[src/rtl/reg_counter_pkg.sv]
// rtl/reg_counter_pkg.sv - mode encodings shared by the register/counter and its users
package reg_counter_pkg;

    localparam logic [1:0] MODE_UP   = 2'b00;
    localparam logic [1:0] MODE_DOWN = 2'b01;
    localparam logic [1:0] MODE_SHL  = 2'b10;
    localparam logic [1:0] MODE_SHR  = 2'b11;

endpackage

[src/rtl/reg_counter_nb.sv]
// rtl/reg_counter_nb.sv - multi-mode register: clear, load, up/down count (wrap or saturate), serial shift
//
// Ports:
//   clk      rising-edge clock
//   rst_n    asynchronous active-low reset, OUT <= INIT, ovf <= 0
//   clr      synchronous clear (highest priority)
//   load     parallel load of IN (beats en)
//   en       enables the count/shift selected by mode
//   mode     00 up, 01 down, 10 shift left, 11 shift right
//   ser_in   bit entering the register in shift modes
//   IN       parallel load data
//   OUT      register contents
//   tc       terminal count, combinational from OUT, mode, en
//   ovf      one-cycle registered overflow/underflow flag
//   ser_out  bit that the pending shift will push out, combinational
module reg_counter_nb
    import reg_counter_pkg::*;
#(
    parameter int               WIDTH    = 8,
    parameter logic [WIDTH-1:0] INIT     = '0,
    parameter bit               SATURATE = 1'b0
) (
    input  logic             clk,
    input  logic             rst_n,
    input  logic             clr,
    input  logic             load,
    input  logic             en,
    input  logic [1:0]       mode,
    input  logic             ser_in,
    input  logic [WIDTH-1:0] IN,
    output logic [WIDTH-1:0] OUT,
    output logic             tc,
    output logic             ovf,
    output logic             ser_out
);

    localparam logic [WIDTH-1:0] ALL_ONES = '1;
    localparam logic [WIDTH-1:0] ALL_ZERO = '0;

    logic [WIDTH-1:0] out_q, out_d;
    logic             ovf_q, ovf_d;
    logic             at_max, at_min;

    assign at_max = (out_q == ALL_ONES);
    assign at_min = (out_q == ALL_ZERO);

    always_comb begin
        out_d = out_q;
        ovf_d = 1'b0;
        if (clr) begin
            out_d = ALL_ZERO;
        end else if (load) begin
            out_d = IN;
        end else if (en) begin
            case (mode)
                MODE_UP: begin
                    // The carry is never stored; crossing the top only shows up on ovf.
                    if (at_max) begin
                        ovf_d = 1'b1;
                        out_d = SATURATE ? ALL_ONES : ALL_ZERO;
                    end else begin
                        out_d = out_q + WIDTH'(1);
                    end
                end
                MODE_DOWN: begin
                    if (at_min) begin
                        ovf_d = 1'b1;
                        out_d = SATURATE ? ALL_ZERO : ALL_ONES;
                    end else begin
                        out_d = out_q - WIDTH'(1);
                    end
                end
                MODE_SHL: out_d = {out_q[WIDTH-2:0], ser_in};
                default:  out_d = {ser_in, out_q[WIDTH-1:1]};
            endcase
        end
    end

    always_ff @(posedge clk or negedge rst_n) begin
        if (!rst_n) begin
            out_q <= INIT;
            ovf_q <= 1'b0;
        end else begin
            out_q <= out_d;
            ovf_q <= ovf_d;
        end
    end

    // tc anticipates the ovf that the next enabled edge will raise.
    assign tc      = en & (((mode == MODE_UP) & at_max) | ((mode == MODE_DOWN) & at_min));
    assign ser_out = (mode == MODE_SHL) ? out_q[WIDTH-1] :
                     (mode == MODE_SHR) ? out_q[0]       : 1'b0;

    assign OUT = out_q;
    assign ovf = ovf_q;

endmodule

[config.mk]
export PLATFORM = asap7
export DESIGN_NAME = reg_counter_nb
export DESIGN_NICKNAME = d
export VERILOG_FILES = /design/src/rtl/reg_counter_pkg.sv /design/src/rtl/reg_counter_nb.sv
export SDC_FILE = /design/constraint.sdc
export NUM_CORES = 1
export LEC_CHECK = 0
export BUFFER_PORTS_ARGS = -buffer_cell BUFx2_ASAP7_75t_R
export CAP_MARGIN = 20
export CORE_MARGIN = 1
export CORE_UTILIZATION = 50
export CORNER = TC
export DETAILED_ROUTE_END_ITERATION = 16
export HOLD_SLACK_MARGIN = 8.0
export PLACE_DENSITY = 0.81
export RECOVER_POWER = 25
export SLEW_MARGIN = 10
export SYNTH_ARGS = -nofsm -noshare
export SYNTH_HDL_FRONTEND = slang
export SYNTH_SLANG_ARGS = --single-unit
[constraint.sdc]
# times in ps, capacitances in fF
create_clock -name clk -period 370 [get_ports clk]
set_clock_uncertainty 10 [all_clocks]
set_input_delay 18.5 -clock clk [delete_from_list [all_inputs] [get_ports clk]]
set_output_delay 18.5 -clock clk [all_outputs]
set_load 0.5 [all_outputs]
==> results.ini, run 1 <==
[drt]
drt-vias-per-instance = 6.542
first_pass_iters = 3
post_drt_wl_per_cell_um = 1.616
num_vias = 1328
wl_um = 328
drc = 0
drtIter0Drc = 40
postRouteAntennaNets = 0

[layout]
fillers = 165
final-seq-area_um2 = 3.412
diodes = 0
area_growth_pct = 23.78
drive_gt1_share_pct = 41.82
layout.nets = 182
multi_input_area_um2 = 9.492

[pwr]
peakVddDrop_mv = 2.940
powerDensity_mw_per_mm2 = 5115
power.leakage_nw = 12.51
total_power_w = 0.00009278

[global_routing]
grt_max_degree = 24
track_usage_pct = 7.310
grt_pass1_wl_um = 550
gr-total-overflow = 0
grt_pass1_vias = 1243

[cts]
cts_hold_buf = 8
clockBufferDepth = 2
cts-resized-gates = 0
cts_tree = built
clkSlewWorstSetupHoldPaths_ps = 20
postCtsSetupBuffers = 0
htree_levels = 1
clk_latency_ps = 40
cts.root.buffer_cell = BUFx2
clock_sinks = 9
numCtsBuffers = 3

[yosys]
avgSynthCellArea_um2 = 0.1154
synth_top_area_share_pct = 23.28
synth_ff_type = DFFASRHQNx1
yosysSeqAreaShare_pct = 23.28
synth.most_common_cell = INVx1
syn-instance-count = 127
ys_seq_elements = 9
synth_top_cell_by_area = DFFASRHQNx1
synthesis.area_um2 = 14.65
yosysUniqueCellTypes = 32
synthTopCellsByArea = DFFASRHQNx1, AO221x1, AO21x1
yosys-top-cells-count = INVx1, AO21x1, DFFASRHQNx1, NAND2x1, OA211x2
synth_warnings = 1
synthArstFlopShare_pct = 100.0

[timing]
finalSetupTns_ps = 0
post-route-min-period_ps = 330.2
fin_hold_ws_ps = 9.724
setup_violations = 0
slew_headroom_pct = 70.18
rsz0062_at_grt = no
drv_slew = 0
worstMarginPinSlew_ps = 95.43
post-route-period-util_pct = 89.25
max_freq_ghz = 3.028
hold_violations = 0

[place]
dp_hpwl_um = 247
io_buffers = 26
gp_congestion = 0.5281

[flow_run]
drv_cap = 0

[floorplan]
die_y_um = 7.413
num_io_pins = 27
placeableCoreArea_um2 = 27.43
die_w_um = 7.413
row_count = 19
die-area_um2 = 54.95
initial_core_util_pct = 53.43

[worst_setup_path]
reg2reg_depth = 5
crit_path_end = tc
startpoint = OUT[0]
crit_type = reg -> out
r2r-start = OUT[0]
worst_ep_arrival_time_ps = 302
crit_path_end_kind = output port
max_stage_delay_ps = 94
critPathRequiredTime_ps = 342
r2r_slack_ps = 70
cp_max_fo = 11
path_cells = OR5x1 -> INVx1 -> AND5x1 -> OA21x2 -> BUFx2
reg2reg_to = OUT[7]
slowest_stage = DFFASRHQNx1
cp-start-kind = flop

[min_path]
hold_class = in -> reg
hold_depth = 4

[status]
status = completed

==> critical path: cells and delay by family, from the launching register on <==
kind | cells | cell delay, ps
AOI/OAI and AO/OA | 1 | 24
buffers and inverters | 2 | 33
DFF | 1 | 94
and+or+nand+nor | 2 | 110
==> where the power goes <==
| group | internal (W) | leakage [nW] | switching, W |
|---|---|---|---|
| logic | 0.0000232 | 10.8 | 0.0000187 |
| clock network | 0.0000109 | 0.273 | 0.0000114 |
| registers | 0.0000228 | 1.42 | 0.00000576 |
| total | 0.0000569 | 12.5 | 0.0000359 |
==> state kept, by name, indices dropped and copies added, names as in the netlist <==
signal / cells
ovf: 1
OUT: 8
==> worst min-delay path by stage <==
stage                     startpoint      to  slack [ps]
after floorplan                rst_n  OUT[0]         -13
after global placement         rst_n  OUT[2]          11
after detailed placement       rst_n  OUT[2]          12
after CTS                      IN[1]  OUT[1]           9
after global routing           rst_n  OUT[2]          11
final                          IN[1]  OUT[1]          10
==> routing by layer <==
metal	wire, µm	vias up	GRT usage [%]
M1	-	515	-
M2	121	686	17.56
M3	147	112	13.38
M4	41	15	1.462
M5	17	0	3.430
M6	0	0	0
M7	0	-	0
==> area by class of cell <==
class,instances,area share [%]
clock buffers,4,1.608
multi-input cells,87,52.33
tie cells,9,2.170
flip-flops and latches,9,18.81
repair buffers,34,13.67
well taps,38,6.109
inverters,22,5.305
==> metrics by stage <==
stage | std cells | utilization, % | setup slack [ps] | area [µm²]
6_report | 203 | 66.14 | 39.78 | 18.14
5_1_grt | 203 | 66.14 | 32.26 | 18.14
4_1_cts | 203 | 66.14 | 40.80 | 18.14
3_5_place_dp | 191 | 62.95 | 75.85 | 17.26
3_3_place_gp | 191 | 62.95 | 80.12 | 17.26
2_1_floorplan | 135 | - | 94.58 | 15.00
==> layout by cell type, fill, tap and decap left out, drive strengths merged <==
cell        n
BUF        38
INV        22
AO21       12
DFFASRHQN   9
TIEHI       9
NAND2       8
OA211       8
NOR2        7
AND2        7
AO221       7
AND3        6
XNOR2       6
OA21        4
AND4        3
OR3         3
AOI21       2
AO32        2
OAI22       2
OR2         2
OR5         1
AND5        1
OA33        1
OAI21       1
AO222       1
OR4         1
AO22        1
OA31        1
==> cells by family after synthesis <==
family          Yosys count  synth area share (%)
other cells               1                0.2985
compound gates           42                 33.93
flops                     9                 23.28
buf+inv                  30                 11.64
simple gates             39                 24.18
xor+xnor                  6                 6.667
(Power assumes the default switching activity.)
==> inputs of run 2 (changes only) <==
- CAP_MARGIN: 20 -> unset
- CORE_UTILIZATION: 50 -> 35
- PLACE_DENSITY: 0.81 -> 0.62
==> results.ini, run 2 (synthesized netlist as in run 1, its figures left out) <==
[timing]
setup_slack_ps = 39.69  ; -0.08990 ps
finalSetupTns_ps = 0  ; unchanged
rsz0062_at_grt = no
post-route-period-util_pct = 89.27  ; about the same
worstMarginPinSlew_ps = 93.40  ; -2.033 ps
hold_violations = 0  ; unchanged
post-route-min-period_ps = 330.3  ; +0.08990 ps
setup_violations = 0  ; unchanged
max_freq_ghz = 3.027  ; about the same
slew_headroom_pct = 70.81  ; +0.64 points
drv_slew = 0  ; unchanged

[cts]
cts_tree = built
numCtsBuffers = 3  ; unchanged
clk_latency_ps = 41  ; about the same
cts-resized-gates = 0  ; unchanged
clockBufferDepth = 2  ; unchanged
htree_levels = 1  ; unchanged
clock_sinks = 9  ; unchanged
cts.root.buffer_cell = BUFx2
clkSlewWorstSetupHoldPaths_ps = 23  ; +3 ps

[layout]
drive_gt1_share_pct = 42.51  ; +0.70 points
largest_register_ffs = 8  ; unchanged
layout_common_cells = BUFx2, INVx1, AO21x1, DFFASRHQNx1, TIEHIx1
layout.nets = 184  ; +1.1%
regMostFlops = OUT
fillers = 245  ; +48%
utilization_pct = 46.77  ; -19 points
final_common_cell = BUFx2
reg_top3 = OUT (8), ovf (1)
area_growth_pct = 27.36
diodes = 0  ; unchanged

[place]
dp_slack_ps = 76.48  ; +0.6224 ps
gp_congestion = 0.4775  ; -9.6%
io_buffers = 26  ; unchanged
dp_hpwl_um = 272.9  ; +10%

[flow_run]
drv_cap = 0  ; unchanged

[worst_setup_path]
cp_max_fo = 10  ; -1
r2r_slack_ps = 71  ; about the same
crit_type = reg -> out
critPathRequiredTime_ps = 342  ; about the same
worst_ep_arrival_time_ps = 302  ; about the same
crit_path_end_kind = output port
cp-start-kind = flop

[floorplan]
row_count = 23  ; +4
die_w_um = 8.470  ; +14%
placeableCoreArea_um2 = 39.91  ; +46%
die-area_um2 = 71.74  ; +31%
die_y_um = 8.470  ; +14%
initial_core_util_pct = 36.72  ; -17 points
num_io_pins = 27  ; unchanged

[global_routing]
gr-total-overflow = 0  ; unchanged
grt_pass1_wl_um = 565  ; +2.7%
grt_pass1_vias = 1271  ; +2.3%
track_usage_pct = 6.284  ; -1.0 points
grt_max_degree = 24  ; unchanged

[pwr]
powerDensity_mw_per_mm2 = 5514  ; +7.8%
peakVddDrop_mv = 1.666  ; -43%
power.leakage_nw = 12.94  ; +3.4%

[min_path]
hold_class = in -> async

[drt]
drc = 0  ; unchanged
first_pass_iters = 4  ; +1
num_vias = 1294  ; -2.6%
drtIter0Drc = 57  ; +43%
drt-vias-per-instance = 6.075  ; -7.1%
postRouteAntennaNets = 0  ; unchanged
post_drt_wl_per_cell_um = 1.634  ; +1.1%
wl_um = 348  ; +6.1%

[status]
status = completed

## run 2: stage by stage
step                      std cells  instance area [µm²]  hold WS (ps)  total power, W
after detailed placement        200                17.58         11.34      0.00007002
after CTS                       213                18.66         10.01       0.0001026
after global placement          200                17.58         10.65      0.00006964
after global routing            213                18.66         9.929       0.0001057
after floorplan                 135                15.00        -12.66      0.00006152
final                           213                18.66         8.353       0.0001029
## run 2: timing repair
action / CTS / global route
hold buffers: 9 / 0
setup buffers: 0 / 0
hold endpoints to repair: 13 / 0
## run 2: final cells by class
type,count,area [µm²],share of cell area [%]
multi-input combinational,87,9.492,50.86
sequential,9,3.412,18.28
timing repair buffer,36,2.639,14.14
tap,46,1.341,7.187
inverter,22,0.9623,5.156
clock buffer,4,0.4228,2.266
tie,9,0.3937,2.109
## run 2: final timing paths
| path | start | to | depth (start not counted) |
|---|---|---|---|
| setup reg to reg | OUT[1] | OUT[7] | 5 |
| hold / removal | rst_n | OUT[1] | 4 |
| hold reg to reg | OUT[6] | OUT[6] | 2 |
| setup / recovery | OUT[1] | tc | 5 |
| min in group clk | IN[7] | OUT[7] | 4 |
| max in group asynchronous | rst_n | OUT[6] | 4 |
## run 2: power by group
part           switching [W]  internal (W)
sequential        0.00000506     0.0000227
clock              0.0000121     0.0000196
combinational      0.0000198     0.0000237
## run 2: per-layer routing
| layer | global-route usage (%) | vias up | wire length, µm |
|---|---|---|---|
| M1 | - | 519 | - |
| M2 | 13.78 | 681 | 138 |
| M3 | 12.74 | 76 | 163 |
| M4 | 1.441 | 18 | 29 |
| M5 | 2.583 | 0 | 17 |
| M6 | 0 | 0 | 0 |
| M7 | 0 | - | 0 |
## run 2: worst max-delay path, stage by stage (launching register included)
cell and delay [ps]:
DFFASRHQNx1 93, OR5x1 69, INVx1 15, AND5x1 41, OA21x2 24, BUFx2 18
==> inputs of run 3 (changes only) <==
- PLACE_DENSITY: 0.62 -> 0.64
- clock period: 370 -> 300 ps (I/O delays scaled with it)
==> results.ini, run 3 (synthesized netlist as in run 1, its figures left out) <==
[global_routing]
gr-total-overflow = 0  ; unchanged
grt_pass1_wl_um = 547  ; -3.2%
grt_pass1_vias = 1206  ; -5.1%
track_usage_pct = 6.180  ; -0.10 points
grt_max_degree = 24  ; unchanged

[pwr]
peakVddDrop_mv = 1.680  ; +0.83%
power.leakage_nw = 13.36  ; +3.3%
powerDensity_mw_per_mm2 = 6113  ; +11%

[layout]
reg_top3 = OUT (8), ovf (1)
layout.nets = 188  ; +2.2%
drive_gt1_share_pct = 43.86  ; +1.3 points
regMostFlops = OUT
area_growth_pct = 28.95
final_area_um2 = 18.90  ; +1.3%
largest_register_ffs = 8  ; unchanged
layout.cells.non_filler = 217  ; +1.9%
diodes = 0  ; unchanged
utilization_pct = 47.35  ; +0.58 points
layout_common_cells = BUFx2, INVx1, AO21x1, DFFASRHQNx1, TIEHIx1
final_common_cell = BUFx2
fillers = 223  ; -9.0%

[worst_setup_path]
crit_type = reg -> out
startpoint = OUT[0]
r2r-start = OUT[2]
critPathRequiredTime_ps = 275  ; -67 ps
path_cells = OR5x1 -> INVx1 -> AND5x1 -> OA21x2 -> BUFx2
reg2reg_depth = 5  ; unchanged
worst_ep_arrival_time_ps = 264  ; -38 ps
crit_path_end_kind = output port
cp-start-kind = flop
cp_max_fo = 4  ; -6
max_stage_delay_ps = 67  ; -26 ps
slowest_stage = DFFASRHQNx1

[drt]
first_pass_iters = 4  ; unchanged
routed-wl-m3_um = 159  ; -2.5%
drtIter0Drc = 42  ; -26%
num_vias = 1335  ; +3.2%
wl_m2_um = 139  ; +0.72%
wl_um = 350  ; +0.57%
dr_wl_m4_um = 39  ; +34%
post_drt_wl_per_cell_um = 1.613  ; -1.3%
drc = 0  ; unchanged
drt-vias-per-instance = 6.152  ; +1.3%
postRouteAntennaNets = 0  ; unchanged

[place]
dp_slack_ps = 36.14  ; -40.34 ps
dpl.cell_count = 204  ; +2.0%
io_buffers = 26  ; unchanged
dp_hpwl_um = 271.7  ; -0.44%
dpl_cell_area_um2 = 17.93  ; +2.0%
gp_congestion = 0.4936  ; +3.4%

[cts]
clk_latency_ps = 39  ; -2 ps
htree_levels = 1  ; unchanged
clockBufferDepth = 2  ; unchanged
clkSlewWorstSetupHoldPaths_ps = 18  ; -5 ps
cts.root.buffer_cell = BUFx2
numCtsBuffers = 3  ; unchanged
clock_sinks = 9  ; unchanged
cts_tree = built

[floorplan]
num_io_pins = 27  ; unchanged
row_count = 23  ; unchanged
die-area_um2 = 71.74  ; unchanged
die_w_um = 8.470  ; unchanged
die_y_um = 8.470  ; unchanged
placeableCoreArea_um2 = 39.91  ; unchanged
initial_core_util_pct = 36.72  ; unchanged

[timing]
hold_violations = 0  ; unchanged
setup_slack_ps = 11.07  ; -28.61 ps
rsz0062_at_grt = no
setup_violations = 0  ; unchanged
drv_slew = 0  ; unchanged
post-route-period-util_pct = 96.31
slew_headroom_pct = 70.76  ; about the same
max_freq_ghz = 3.461
finalSetupTns_ps = 0  ; unchanged
worstMarginPinSlew_ps = 93.58  ; +0.1873 ps
post-route-min-period_ps = 288.9

[flow_run]
drv_cap = 0  ; unchanged

[status]
status = completed

[min_path]
hold_class = in -> async

[run 3: cell count changes in the layout (fill, tap and decap cells not counted), sizes merged]
cell / before / now
BUF: 40 / 44
[run 3: critical path, delay by kind of cell, from the launching register on]
kind | cells | cell delay, ps
AND/OR/NAND/NOR | 2 | 103
flip-flops | 1 | 67
buffers and inverters | 2 | 31
AO/OA/AOI/OAI | 1 | 24
[run 3: what timing repair did]
item                                    CTS  global route
setup buffers                             0             1
endpoints found under the hold margin    13             0
gates resized for setup                   0             0
endpoints found under the setup margin    0             1
hold buffers                              8             0
[run 3: per-layer routing]
metal  vias to the layer above  track usage (%)  share of wire (%)
M7                           -                0                  0
M6                           0                0                  0
M5                           0            2.079                3.1
M4                          11            1.681                 11
M3                          85            11.16                 45
M2                         712            15.29                 40
M1                         527                -                  -
[run 3: worst paths after layout]
kind / end / slack, ps
worst min register to register: OUT[6] / 78
min in group clk: OUT[3] / 10
max in group asynchronous: OUT[2] / 255
worst max-delay path: tc / 11
worst min-delay path: ovf / 9
worst max register to register: OUT[7] / 37
[run 3: stage by stage]
stage,total power [W],hold WS [ps]
floorplan,0.00007588,-16.16
global placement,0.00008806,7.684
detailed placement,0.00008838,7.915
CTS,0.0001159,8.761
global route,0.0001197,9.857
finish,0.0001155,8.551
[run 3: layout make-up]
cell class	count	area, µm²	share of cell area [%]
Tie cell	9	0.3937	2.083
Clock buffer	4	0.2916	1.543
Multi-Input combinational cell	87	9.492	50.23
Tap cell	46	1.341	7.099
Inverter	22	0.9623	5.093
Sequential cell	9	3.412	18.06
Timing Repair Buffer	40	3.003	15.90
[run 3: report_power, final]
group          internal [W]  switching, W
Sequential        0.0000281    0.00000374
Clock             0.0000135     0.0000122
Combinational     0.0000308     0.0000272
